**config.mk**
```make
export PLATFORM = ihp-sg13g2
export DESIGN_NAME = eth_tx_sched
export DESIGN_NICKNAME = d
export VERILOG_FILES = /design/src/rtl/eth_tx_sched.sv
export SDC_FILE = /design/constraint.sdc
export NUM_CORES = 1
export LEC_CHECK = 0
export ABC_AREA = 1
export BUFFER_PORTS_ARGS = -buffer_cell sg13g2_buf_2
export CORE_MARGIN = 20
export CORE_UTILIZATION = 40
export CTS_CLUSTER_SIZE = 5
export DETAILED_ROUTE_END_ITERATION = 16
export GPL_TIMING_DRIVEN = 1
export PLACE_DENSITY = 0.73
export REMOVE_ABC_BUFFERS = 1
export SLEW_MARGIN = 25
export SYNTH_ARGS = -nofsm -noshare
export SYNTH_HDL_FRONTEND = slang
export SYNTH_SLANG_ARGS = --single-unit
```
**constraint.sdc**
```tcl
create_clock -name clk -period 1.07 [get_ports clk]
set_input_delay 0.214 -clock clk [delete_from_list [all_inputs] [get_ports clk]]
set_output_delay 0.214 -clock clk [all_outputs]
set_load 0.05 [all_outputs]
```
**src/rtl/eth_tx_sched.sv**
```systemverilog
// eth_tx_sched: latches per-channel TX requests, grants one idle engine at a time and
// holds the grant until the engine's ready rises again or the watchdog aborts it.
module eth_tx_sched #(
   parameter int N_CH    = 4,
   parameter int RR_MODE = 0,
   parameter int TIMEOUT = 65535,
   parameter int CNT_W   = 16,
   parameter int CH_W    = 4
) (
   input  logic            clk,
   input  logic            rst_n,
   input  logic [N_CH-1:0] i_req,
   input  logic [N_CH-1:0] i_ch_en,
   input  logic [N_CH-1:0] i_ready,
   output logic [N_CH-1:0] o_pend,
   output logic [N_CH-1:0] o_start,
   output logic            o_active,
   output logic [CH_W-1:0] o_active_idx,
   output logic            o_done,
   output logic            o_timeout
);
   typedef enum logic [1:0] {IDLE, START, ACTIVE} state_t;
   localparam logic [CNT_W-1:0] WD_LAST = CNT_W'(TIMEOUT - 1);
   state_t          state_q;
   logic [N_CH-1:0] pend_q, pend_d, ready_q, start_q, elig, sh, rise_sh;
   logic [CH_W-1:0] ptr_q, idx_q, sel;
   logic [CNT_W-1:0] wd_q;
   logic            found, done, wd_fire, done_q, to_q;
   int              c;
   // Scan starts at the RR pointer in round-robin mode, at channel 0 otherwise.
   always_comb begin
      elig = pend_q & i_ch_en & i_ready;
      sel = '0;
      found = 1'b0;
      c = 0;
      sh = '0;
      for (int k = 0; k < N_CH; k++) begin
         c = (RR_MODE != 0) ? (int'(ptr_q) + k) % N_CH : k;
         sh = elig >> c;
         if (!found && sh[0]) begin
            found = 1'b1;
            sel = CH_W'(c);
         end
      end
   end
   // start_q is only non-zero during START, so it doubles as the pending clear; set wins.
   assign pend_d  = (pend_q & ~start_q) | i_req;
   assign rise_sh = (i_ready & ~ready_q) >> idx_q;
   assign done    = rise_sh[0];
   assign wd_fire = (TIMEOUT != 0) && (wd_q == WD_LAST);
   assign o_pend       = pend_q;
   assign o_start      = start_q;
   assign o_active     = state_q != IDLE;
   assign o_active_idx = idx_q;
   assign o_done       = done_q;
   assign o_timeout    = to_q;
   always_ff @(posedge clk) begin
      if (!rst_n) begin
         state_q <= IDLE;
         pend_q  <= '0;
         ready_q <= '1;
         start_q <= '0;
         idx_q   <= '0;
         ptr_q   <= '0;
         wd_q    <= '0;
         done_q  <= 1'b0;
         to_q    <= 1'b0;
      end else begin
         pend_q  <= pend_d;
         ready_q <= i_ready;
         start_q <= '0;
         done_q  <= 1'b0;
         to_q    <= 1'b0;
         case (state_q)
            IDLE: if (found) begin
               state_q <= START;
               idx_q   <= sel;
               start_q <= N_CH'(1) << sel;
               ptr_q   <= (int'(sel) == N_CH - 1) ? '0 : sel + 1'b1;
            end
            START: begin
               state_q <= ACTIVE;
               wd_q    <= '0;
            end
            default: if (done) begin
               state_q <= IDLE;
               idx_q   <= '0;
               done_q  <= 1'b1;
            end else if (wd_fire) begin
               state_q <= IDLE;
               idx_q   <= '0;
               to_q    <= 1'b1;
            end else if (wd_q != '1) begin
               wd_q <= wd_q + 1'b1;
            end
         endcase
      end
   end
endmodule

```
* Word-level counts from Yosys, hierarchy flattened
Index checks and enable logic that the tools add are counted.
Widths: inputs -> output; s select.
** Storage, ports and cells
- Register bits :: 36
- Output and inout port bits :: 15
- Word-level logic and storage cells :: 65
** Cells by class
- Add/subtract/negate cells :: 1
- Eq/ne operators :: 6
- Shift operators :: 2
- Multiplexer cells :: 21
- Bitwise operators :: 10
- Reductions and logical operators :: 17
** Operator list (number)
- $mux 16 :: 3
- $pmux 16 s2 :: 1
- $add 16x1->16 const B :: 1
- $and 4x4->4 :: 4
- $eq 16x16->1 const B :: 1
- $ne 16x16->1 const B :: 1
- $mux 4 :: 3
- $mux 2 :: 5
- $not 4->4 :: 2
- $pmux 4 s2 :: 1
- $mux 1 :: 7
- $reduce_and 3->1 :: 2
- $ne 2x1->1 const B :: 2
- $or 4x4->4 :: 1
- $pmux 2 s2 :: 1
- $reduce_and 4->1 :: 1
- $reduce_bool 2->1 :: 2
- $reduce_bool 4->1 :: 1
- $reduce_or 4->1 :: 1
- $shl 1x2->4 const A :: 1
- $shr 4x4->1 :: 1
- $logic_and 1x1->1 :: 3
- $logic_not 1->1 :: 3
- $not 1->1 :: 3
- 6 further kinds :: 6

* Logic depth before layout (Yosys ltp)
Gate-level depths: netlist (run 1).
- Depth in word-level cells :: 14
- Gate-level depth with buffers :: 11
- Mapped depth without buffers :: 11

* Least setup slack after synthesis (run 1)
No wires, ideal clock.
- Kind :: register -> register
- Start :: register idx_q[1] (netlist: o_active_idx[1])
- End :: register wd_q[6]
- Library setup time :: 122 ps
- Arrival time :: 1040 ps
- Required time :: 948 ps
- Slack :: -91 ps
- Stages on the path, launching flop included :: 10
- Clock period less this slack :: 1161 ps
- Cell sequence :: dfrbpq_1 inv_1 nand3b_1 nand3_1 nand2_1 nand2_1 nor2b_2 nand2_1 xnor2_1 nor2_1
** On the way
- Word-level cells in the longest chain between the ends :: 3
** Ends and longest elaborated chain
- start, declared :: line 26 : logic [CH_W-1:0] ptr_q, idx_q, sel;
- start signal, assigned :: line 77 : idx_q <= sel;
- $shr 4x4->1 :: line 48 : assign rise_sh = (i_ready & ~ready_q) >> idx_q;
- $ne 2x1->1 (no line)
- $reduce_and 4->1 (no line)
- end signal, assigned :: line 94 : wd_q <= wd_q + 1'b1;
- end, declared :: line 27 : logic [CNT_W-1:0] wd_q;
No other way between the ends.
A chain may end at the register's enable or synchronous reset.

* Final worst setup path (run 1)
- Start :: register wd_q[3]
- End :: register wd_q[12]
** On the way
- Word-level cells in the longest chain between the ends :: 5
** Ends and longest elaborated chain
- $add 16x1->16 :: line 94
- $mux 16 :: line 93 : end else if (wd_q != '1) begin
- $mux 16 :: line 89 : end else if (wd_fire) begin
- $mux 16 :: line 85 : default: if (done) begin
- $pmux 16 s2 :: line 74 : case (state_q)
Parallel ways exist; a longest one is shown, timed or not. The select of a mux whose other input is x is not followed.

==> reports/qor.yml, run 1 <==
run_status: "finished with violations"
violations: "negative setup slack"
detail_route.wl_per_cell_um: 17.4
synth_comb_area_leader: "simple AND/OR/NAND/NOR gates"
avgSynthCellArea_um2: 14.9
first_pass_iters: 4
cp_cell_sequence: "nand2_2 -> nor2_2 -> inv_4 -> nor2_2 -> nand3_1 -> nand3_1 -> buf_2 -> nand3_1 -> a21oi_2"
clock_sinks: 34
cp_slowest_cell: "dfrbpq_1"
worst_pin_slew_ns: 0.178
ys_ff_latch: 34
layout_setup_ws_ns: -0.0853
vias_per_cell: 4.79
timing.final.hold_violations: 0
io_buffers: 26
ys_seq_area_share_pct: 53.5
relSlewSlack_pct: 92.9
leakagePower_uw: 0.205
total_power_uw: 3310
maxCapViolations: 0
r2r_end: "wd_q[12]$_SDFFE_PN0P_"
required_ns: 1.16
drc: 0
place_congestion: 0.456
critPathArrivalTime_ns: 1.25
dp_hpwl_mm: 4.41
setup_viol: 15
holdCritPathClass: "in2reg"
synthCells: 209
ys_warn_count: 1
antennaDiodeCount: 0
vias: 1630
powerDensity_nw_per_um2: 765
post-route-util_pct: 59.2
clockBufferDepth: 2
synth_mux_area_share_pct: 0
cts_tree: "done"
cp-start-kind: "register"
area_growth_pct: 39.0
finClkSkew_ns: 0.00434
ant_nets: 0
synth_xor_area_share_pct: 0.466
reg2reg_slack_ns: -0.09
drive_gt1_share_pct: 27.6
antenna_found_initial: 0
drt_iter0_drc: 118
finalMaxSlewViolations: 0
timing.final.crit_period_ns: 1.16
rsz0062_at_grt: "true"
routed_wl_mm: 5.90
initial_core_util_pct: 42.6
die_area_um2: 16400
r2r_cells: 9
synth_cell_type_count: 23
timing.final.crit_share_pct: 108
n_tap_cell: 0
synth-simple-area-share_pct: 30.9
core_area_um2: 7300
slowest_delay_ns: 0.19
die_h_um: 128
cp_common_cell: "nand3_1"
ir_worst_vdd_mv: 4.86
fp-row-count: 22
syn_area_um2: 3110
io_pins: 29
r2r_start: "wd_q[3]$_SDFFE_PN0P_"
path_max_fanout: 5
nets: 350
overflow: 0
numCtsBuffers: 9
grt_pass1_vias: 1637
grt_start_max_net_pins: 9
hold_slack_ns: 0.163
die_w_um: 128
cp-endpoint: "wd_q[12]$_SDFFE_PN0P_"
grt_pass1_wl_mm: 9.16
h-tree-depth: 3
cts_root_buf: "buf_4"
grt.total_usage_pct: 5.09
fmax_mhz: 866
drv_fanout: 0
clk_pin_slew_ns: 0.04
dp_slack_ns: -0.0965
synth_compound_area_share_pct: 7.58
startpoint: "wd_q[3]$_SDFFE_PN0P_"
clkLatencyLatePin_ns: 0.22
end_kind: "register"
fin_setup_tns_ns: -0.655
critPathKind: "reg2reg"
nFillCells: 407
cells in the mapped netlist, drive strengths merged:
cell,instances,area (µm²)
nor2,33,265
and4,1,14.5
dfrbpq,34,1670
o21ai,6,54.4
buf,4,45.4
nand3b,3,38.1
inv,31,174
nor3,7,63.5
nand3,18,163
tiehi,1,7.26
xnor2,1,14.5
nor2b,7,67.1
nand2b,10,96.2
nand2,31,243
nand4,1,10.9
a21oi,20,181
tielo,1,7.26
cells in the final DEF, fill, tap and decap left out, drive strengths merged:
cell type and instances:
nand3b 3, tielo 2, nand2 31, xnor2 1, nand4 1, buf 95
a21oi 20, and4 1, tiehi 34, inv 37, nand3 18, nor2 33
nor2b 7, o21ai 6, dfrbpq 34, nor3 7, nand2b 10
layer usage:
layer	wire [µm]	vias up	share of wire [%]	global-route usage, %
Metal1	-	907	-	-
Metal2	3570	675	61	14.4
Metal3	2100	48	36	6.95
Metal4	222	0	3.8	0
Metal5	0	-	0	0
sequential cells by signal, indices dropped and copies added (netlist names):
register and count:
ready_q 4, o_pend 4, wd_q 16, o_done 1
o_timeout 1, state_q 2, o_start 4, o_active_idx 2
cell type report:
| cell class | count | area, µm² | share of cell area, % |
|---|---|---|---|
| Timing Repair Buffer | 86 | 693 | 16.0 |
| Clock inverter | 6 | 32.7 | 0.755 |
| Tie cell | 36 | 261 | 6.04 |
| Sequential cell | 34 | 1680 | 38.9 |
| Inverter | 31 | 176 | 4.07 |
| Clock buffer | 9 | 131 | 3.02 |
| Multi-Input combinational cell | 138 | 1350 | 31.2 |
power breakdown:
| part | internal [µW] | switching (µW) |
|---|---|---|
| registers | 1830 | 44.1 |
| logic | 302 | 512 |
| clock network | 324 | 295 |
cells by family (layout without fill, tap and decap cells):
logic type | count (synthesis) | after routing
and+or+nand+nor | 111 | 111
buffers and inverters | 35 | 132
DFF | 34 | 34
AOI/OAI and AO/OA | 26 | 26
other | 2 | 36
xor gates and xnor gates | 1 | 1
worst min path at each step:
stage	slack, ns	startpoint	to	cells past startpoint
3_5_place_dp	0.29	wd_q[7]$_SDFFE_PN0P_	wd_q[7]$_SDFFE_PN0P_	2
2_1_floorplan	0.27	wd_q[14]$_SDFFE_PN0P_	wd_q[14]$_SDFFE_PN0P_	2
6_report	0.16	i_req[1]	o_pend[1]$_SDFF_PN0_	3
3_3_place_gp	0.28	wd_q[5]$_SDFFE_PN0P_	wd_q[5]$_SDFFE_PN0P_	2
4_1_cts	0.15	i_req[1]	o_pend[1]$_SDFF_PN0_	3
5_1_grt	0.14	i_req[0]	o_pend[0]$_SDFF_PN0_	3
metrics by stage:
step | instances | cell area (µm²)
after floorplan | 239 | 3310
after global placement | 312 | 3910
after detailed placement | 312 | 3910
after CTS | 336 | 4190
after global routing | 340 | 4320
final | 340 | 4320
timing repair:
item                                    in CTS  in global routing
endpoints found under the setup margin      18                 19
gates cloned                                 0                  0
hold buffers                                 0                  0
resized for setup                           17                 24
pin swaps                                   12                 16
setup buffers                                9                  7
critical path, delay by kind of cell, from the launching register on:
kind	cells	cell delay, ns
AOI/OAI and AO/OA	1	0.09
buffers and inverters	2	0.19
DFF	1	0.19
and+or+nand+nor	6	0.56
Note: power is estimated with default switching activity, not from simulation.
==> inputs of run 2 (changes only) <==
- PLACE_DENSITY: 0.73 -> unset
- PLACE_DENSITY_LB_ADDON: unset -> 0.2
==> run 2 against run 1 <==
  * The flow still finishes with violations (negative setup slack)
  * Sequential share of layout area down 1.2 points
  * Core utilization up 1.9 points
  * Sequential power about the same
  * Total power up 1.8%
  * Setup slack better by 0.012 ns
  * Critical path type unchanged
  * Critical endpoint is now wd_q[0]$_SDFFE_PN0P_
==> reports/qor.yml, run 2 (synthesized netlist as in run 1, its figures left out) <==
run_status: "finished with violations"
violations: "negative setup slack"
largest_reg_flops: 16  # unchanged
core_area_um2: 7300  # unchanged
required_ns: 1.18  # +0.02 ns
clk_pin_slew_ns: 0.04  # about the same
routed-wl-metal4_um: 110  # -50%
grt_start_max_net_pins: 9  # unchanged
worst_pin_slew_ns: 0.159  # -0.0183 ns
wl_metal3_mm: 2.43  # +16%
place_congestion: 0.465  # +2.0%
metal2_length_mm: 3.46  # -3.2%
clock_sinks: 34  # unchanged
finalMaxSlewViolations: 0  # unchanged
layout_setup_ws_ns: -0.0732  # +0.0121 ns
setup_viol: 12  # -3
cp-start-kind: "register"
p_int_uw: 2500  # +1.7%
leakagePower_uw: 0.193  # -5.6%
antennaDiodeCount: 0  # unchanged
cts_tree: "done"
timing.final.crit_share_pct: 107  # -1.1 points
finClkSkew_ns: 0.00526  # +0.000924 ns
overflow: 0  # unchanged
fmax_mhz: 875  # +1.1%
ctsHoldBuffers: 0  # unchanged
n_tap_cell: 0  # unchanged
ant_nets: 0  # unchanged
finalInstanceArea_um2: 4460  # +3.2%
powerDensity_nw_per_um2: 755  # -1.3%
die_area_um2: 16400  # unchanged
routed_wl_mm: 6.00  # +1.7%
comb_power_share_pct: 25.6  # +1.0 points
io_pins: 29  # unchanged
h-tree-depth: 3  # unchanged
placed_cells: 315  # +0.96%
fp-row-count: 22  # unchanged
end_kind: "register"
mostFrequentLayoutCells: "buf_1 (67), buf_2 (35), tiehi (34), inv_1 (32), dfrbpq_1 (27)"
drv_fanout: 0  # unchanged
reg2reg_slack_ns: -0.07  # about the same
p_sw_share_pct: 25.9  # +0.13 points
dpl_cell_area_um2: 3940  # +0.84%
clockBufferDepth: 2  # unchanged
numCtsBuffers: 9  # unchanged
rsz0062_at_grt: "true"
layout_commonest_cell: "buf_1"
initial_core_util_pct: 42.6  # unchanged
die_w_um: 128  # unchanged
seqPwrFrac_pct: 55.7  # -1.0 points
first_pass_iters: 4  # unchanged
area_growth_pct: 43.4
critPathKind: "reg2reg"
largest_register: "wd_q"
die_h_um: 128  # unchanged
cts_root_buf: "buf_4"
holdCritPathClass: "in2reg"
switching_power_uw: 872  # +2.3%
grt_pass1_wl_mm: 9.50  # +3.7%
vias_per_cell: 4.66  # -2.8%
drc: 0  # unchanged
ir_worst_vdd_mv: 6.84  # +41%
critPathArrivalTime_ns: 1.25  # about the same
drive_gt1_share_pct: 28.2  # +0.57 points
relSlewSlack_pct: 93.6  # +0.73 points
antenna_found_initial: 0  # unchanged
dp_hpwl_mm: 4.46  # +1.1%
io_buffers: 26  # unchanged
clkLatencyLatePin_ns: 0.22  # about the same
drt_iter0_drc: 84  # -29%
path_max_fanout: 5  # unchanged
grt.total_usage_pct: 5.26  # +0.16 points
vias: 1668  # +2.3%
post-route-util_pct: 61.1  # +1.9 points
power_frac_clock_pct: 18.7  # about the same
timing.final.hold_violations: 0  # unchanged
timing.final.crit_period_ns: 1.14  # -0.0121 ns
grt_pass1_vias: 1750  # +6.9%
maxCapViolations: 0  # unchanged
nets: 368  # +5.1%
detail_route.wl_per_cell_um: 16.8  # -3.4%
fin_cells: 358  # +5.3%
## run 2: cell types whose count changed in the layout (fill, tap and decap cells not counted), sizes merged
| cell | before | now |
|---|---|---|
| buf | 95 | 113 |
## run 2: worst max-delay path, stage by stage, from the launching register on
cell and delay [ns]:
dfrbpq_1 0.19, buf_2 0.08, inv_2 0.03, nor2_2 0.06
nand2_2 0.06, nor2_2 0.06, nand3_1 0.10, buf_1 0.09
nor2b_2 0.11, buf_2 0.10, buf_2 0.08, nor2_2 0.06
nor3_2 0.04
## run 2: final cells by class
class / count / area [µm²]
fillers: 424 / 2840
flip-flops and latches: 34 / 1680
clock inverters: 6 / 32.7
tie cells: 36 / 261
multi-input cells: 138 / 1340
clock buffers: 9 / 131
repair buffers: 104 / 842
inverters: 31 / 181
## run 2: layer usage
layer   global-route usage (%)  vias to the layer above  part of all wire (%)
Metal5                       0                        -                     0
Metal4                       0                        0                   1.8
Metal3                    8.20                       18                    41
Metal1                       -                      949                     -
Metal2                    13.5                      701                    58
## run 2: path summary, 6_finish.rpt
path,startpoint,to,cells past startpoint
setup / recovery,wd_q[11]$_SDFFE_PN0P_,wd_q[0]$_SDFFE_PN0P_,12
hold / removal,i_req[1],o_pend[1]$_SDFF_PN0_,3
setup reg to reg,wd_q[11]$_SDFFE_PN0P_,wd_q[0]$_SDFFE_PN0P_,12
hold reg to reg,wd_q[14]$_SDFFE_PN0P_,wd_q[14]$_SDFFE_PN0P_,2
## run 2: metrics by stage
stage / setup TNS, ns / hold WS (ns) / total power, µW / setup WS, ns
after global placement: -0.726 / 0.298 / 2630 / -0.0966
after CTS: -0.306 / 0.153 / 3310 / -0.0447
after global routing: -1.91 / 0.156 / 3530 / -0.168
after floorplan: -2.12 / 0.266 / 2300 / -0.184
final: -0.482 / 0.166 / 3370 / -0.0732
after detailed placement: -1.02 / 0.297 / 2630 / -0.119
## run 2: power groups by stage
stage / logic (µW) / registers, µW / clock network (µW)
2_1_floorplan: 352 / 1950 / 0
3_3_place_gp: 738 / 1890 / 0
3_5_place_dp: 743 / 1890 / 0
4_1_cts: 783 / 1880 / 652
5_1_grt: 943 / 1880 / 703
6_report: 863 / 1880 / 629
## run 2: what timing repair did
action / 4_1_cts / 5_1_grt
setup endpoints to repair: 19 / 19
resized for setup: 21 / 23
gates cloned: 0 / 0
pin swaps: 14 / 18
setup buffers: 22 / 8
==> inputs of run 3 (changes only) <==
- clock period: 1.07 -> 0.95 ns (I/O delays scaled with it)
==> run 3 against run 2 <==
  * The flow still finishes with violations (negative setup slack)
  * Cell area increased by 3.5%
  * Clock-buffer cell count did not move
  * Largest cell class unchanged
  * Flip-flop and latch count unchanged
  * Non-clock buffer count up 12
==> reports/qor.yml, run 3 (synthesized netlist as in run 1, its figures left out) <==
die_area_um2: 16400  # unchanged
drc: 0  # unchanged
gr-usage-metal2_pct: 14.8  # +1.3 points
fp-row-count: 22  # unchanged
timing.final.crit_period_ns: 1.15  # +0.00968 ns
largest_reg_flops: 16  # unchanged
clockBufferDepth: 2  # unchanged
nets: 380  # +3.3%
clkLatencyLatePin_ns: 0.23  # about the same
startpoint: "wd_q[10]$_SDFFE_PN0P_"
cp_common_cell: "nand2_2"
critPathArrivalTime_ns: 1.26  # about the same
largest_register: "wd_q"
grt.total_usage_pct: 5.67  # +0.42 points
initial_core_util_pct: 42.6  # unchanged
dp_hpwl_mm: 4.65  # +4.4%
path_max_fanout: 6  # +1
leakagePower_uw: 0.184  # -4.6%
required_ns: 1.05  # -0.13 ns
cp_slowest_cell: "dfrbpq_2"
n_tap_cell: 0  # unchanged
fin_cells: 370  # +3.4%
cp-endpoint: "wd_q[13]$_SDFFE_PN0P_"
placed_cells: 339  # +7.6%
worst_pin_slew_ns: 0.190  # +0.0306 ns
io_buffers: 26  # unchanged
multi_input_comb_area_um2: 1370  # +2.9%
rsz0062_at_grt: "true"
timing.final.hold_violations: 0  # unchanged
core_area_um2: 7300  # unchanged
cts_root_buf: "buf_4"
run_status: "finished with violations"
setup_viol: 20  # +8
reg2reg_slack_ns: -0.20  # -0.13 ns
relSlewSlack_pct: 92.4  # -1.2 points
vias_per_cell: 4.60  # -1.3%
wl_metal3_mm: 2.53  # +4.1%
drv_fanout: 0  # unchanged
vias: 1702  # +2.0%
mostFrequentLayoutCells: "buf_1 (78), buf_2 (34), tiehi (34), inv_1 (30), dfrbpq_1 (24)"
area_growth_pct: 48.4
ir_worst_vdd_mv: 6.35  # -7.2%
cp-start-kind: "register"
overflow: 0  # unchanged
regArea_um2: 1680  # +0.32%
io_pins: 29  # unchanged
place_congestion: 0.465  # about the same
first_pass_iters: 4  # unchanged
die_w_um: 128  # unchanged
h-tree-depth: 3  # unchanged
drt_iter0_drc: 82  # -2.4%
violations: "negative setup slack"
detail_route.wl_per_cell_um: 16.8  # +0.50%
antennaDiodeCount: 0  # unchanged
numCtsBuffers: 9  # unchanged
slowest_delay_ns: 0.20  # about the same
grt_util_metal4_pct: 0  # unchanged
antenna_found_initial: 0  # unchanged
cp_cell_sequence: "nand3_1 -> nor2_2 -> nand2_2 -> nor2_2 -> nor2b_1 -> buf_1 -> nand2_2 -> nor2b_2 -> buf_1 -> nand2_2 -> nand2_1 -> a21oi_2"
maxCapViolations: 0  # unchanged
dp_slack_ns: -0.264  # -0.144 ns
busiest_layer: "Metal2"
clk_pin_slew_ns: 0.04  # about the same
holdCritPathClass: "in2reg"
layout_setup_ws_ns: -0.203  # -0.130 ns
r2r_cells: 12  # unchanged
use_metal3_pct: 8.69  # +0.49 points
cts_tree: "done"
timing.final.crit_share_pct: 121  # +15 points
layout_commonest_cell: "buf_1"
die_h_um: 128  # unchanged
critPathKind: "reg2reg"
r2r_end: "wd_q[13]$_SDFFE_PN0P_"
end_kind: "register"
r2r_start: "wd_q[10]$_SDFFE_PN0P_"
routed_wl_mm: 6.23  # +3.9%
drive_gt1_share_pct: 30.8  # +2.6 points
grt_start_max_net_pins: 9  # unchanged
clock_sinks: 34  # unchanged
grt_pass1_vias: 1805  # +3.1%
finalMaxSlewViolations: 0  # unchanged
grt_pass1_wl_mm: 10.1  # +6.8%
fmax_mhz: 867  # -0.84%
ant_nets: 0  # unchanged
powerDensity_nw_per_um2: 851  # +13%
finClkSkew_ns: 0.00346  # -0.00181 ns
nFillCells: 415  # -2.1%
routed-wl-metal4_um: 146  # +33%
metal2_length_mm: 3.56  # +2.8%
==> run 3: changes by cell type in the layout (fill, tap and decap cells not counted), moves of 2 or more <==
cell / previous run / this run
nor2_2: 15 / 19
dfrbpq_2: 7 / 10
dfrbpq_1: 27 / 24
nor3_1: 4 / 2
a21oi_2: 4 / 7
nor3_2: 3 / 5
inv_1: 32 / 30
nor2_1: 18 / 14
buf_1: 67 / 78
a21oi_1: 16 / 13
inv_2: 4 / 6
==> run 3: repair_timing <==
item / CTS / global route
cloned: 0 / 0
gates resized for setup: 42 / 22
setup buffers: 15 / 6
pin swaps: 17 / 23
hold buffers: 0 / 0
endpoints found under the setup margin: 21 / 25
==> run 3: through the flow <==
| step | setup TNS (ns) | area [µm²] | power, µW | hold slack, ns | util (%) |
|---|---|---|---|---|---|
| 6_report | -3.10 | 4620 | 3930 | 0.132 | 63.2 |
| 3_5_place_dp | -3.35 | 4110 | 2990 | 0.308 | 56.3 |
| 4_1_cts | -2.75 | 4530 | 3860 | 0.126 | 62.0 |
| 5_1_grt | -4.97 | 4620 | 4120 | 0.116 | 63.2 |
| 2_1_floorplan | -4.32 | 3310 | 2590 | 0.263 | - |
| 3_3_place_gp | -3.09 | 4110 | 2990 | 0.299 | 56.3 |
==> run 3: worst min path at each step <==
stage                         startpoint               endpoint  slack (ns)  cells after the start
floorplan                          rst_n  ready_q[0]$_SDFF_PN1_        0.26                      1
global placement    o_pend[0]$_SDFF_PN0_   o_pend[0]$_SDFF_PN0_        0.30                      2
detailed placement  o_pend[0]$_SDFF_PN0_   o_pend[0]$_SDFF_PN0_        0.31                      2
CTS                             i_req[1]   o_pend[1]$_SDFF_PN0_        0.13                      3
global route                    i_req[0]   o_pend[0]$_SDFF_PN0_        0.12                      3
finish                          i_req[1]   o_pend[1]$_SDFF_PN0_        0.13                      3
==> run 3: power breakdown <==
part / switching, µW / total, µW / internal [µW]
clock network: 356 / 721 / 366
registers: 51.6 / 2120 / 2060
logic: 626 / 1090 / 465
total: 1030 / 3930 / 2890
==> run 3: layout make-up <==
type,instances,area share (%)
Clock buffer,9,2.83
Clock inverter,6,0.707
Inverter,31,4.01
Multi-Input combinational cell,138,29.7
Sequential cell,34,36.5
Tie cell,36,5.66
Timing Repair Buffer,116,20.6
==> run 3: per-layer routing <==
metal | vias up | share of wire, %
Metal3 | 30 | 41
Metal1 | 972 | -
Metal4 | 0 | 2.3
Metal2 | 700 | 57
Metal5 | - | 0
==> run 3: critical path, delay by kind of cell, from the launching register on <==
family / cells / cell delay (ns)
DFF: 1 / 0.20
and+or+nand+nor: 9 / 0.61
buffers and inverters: 2 / 0.16
AOI/OAI and AO/OA: 1 / 0.06
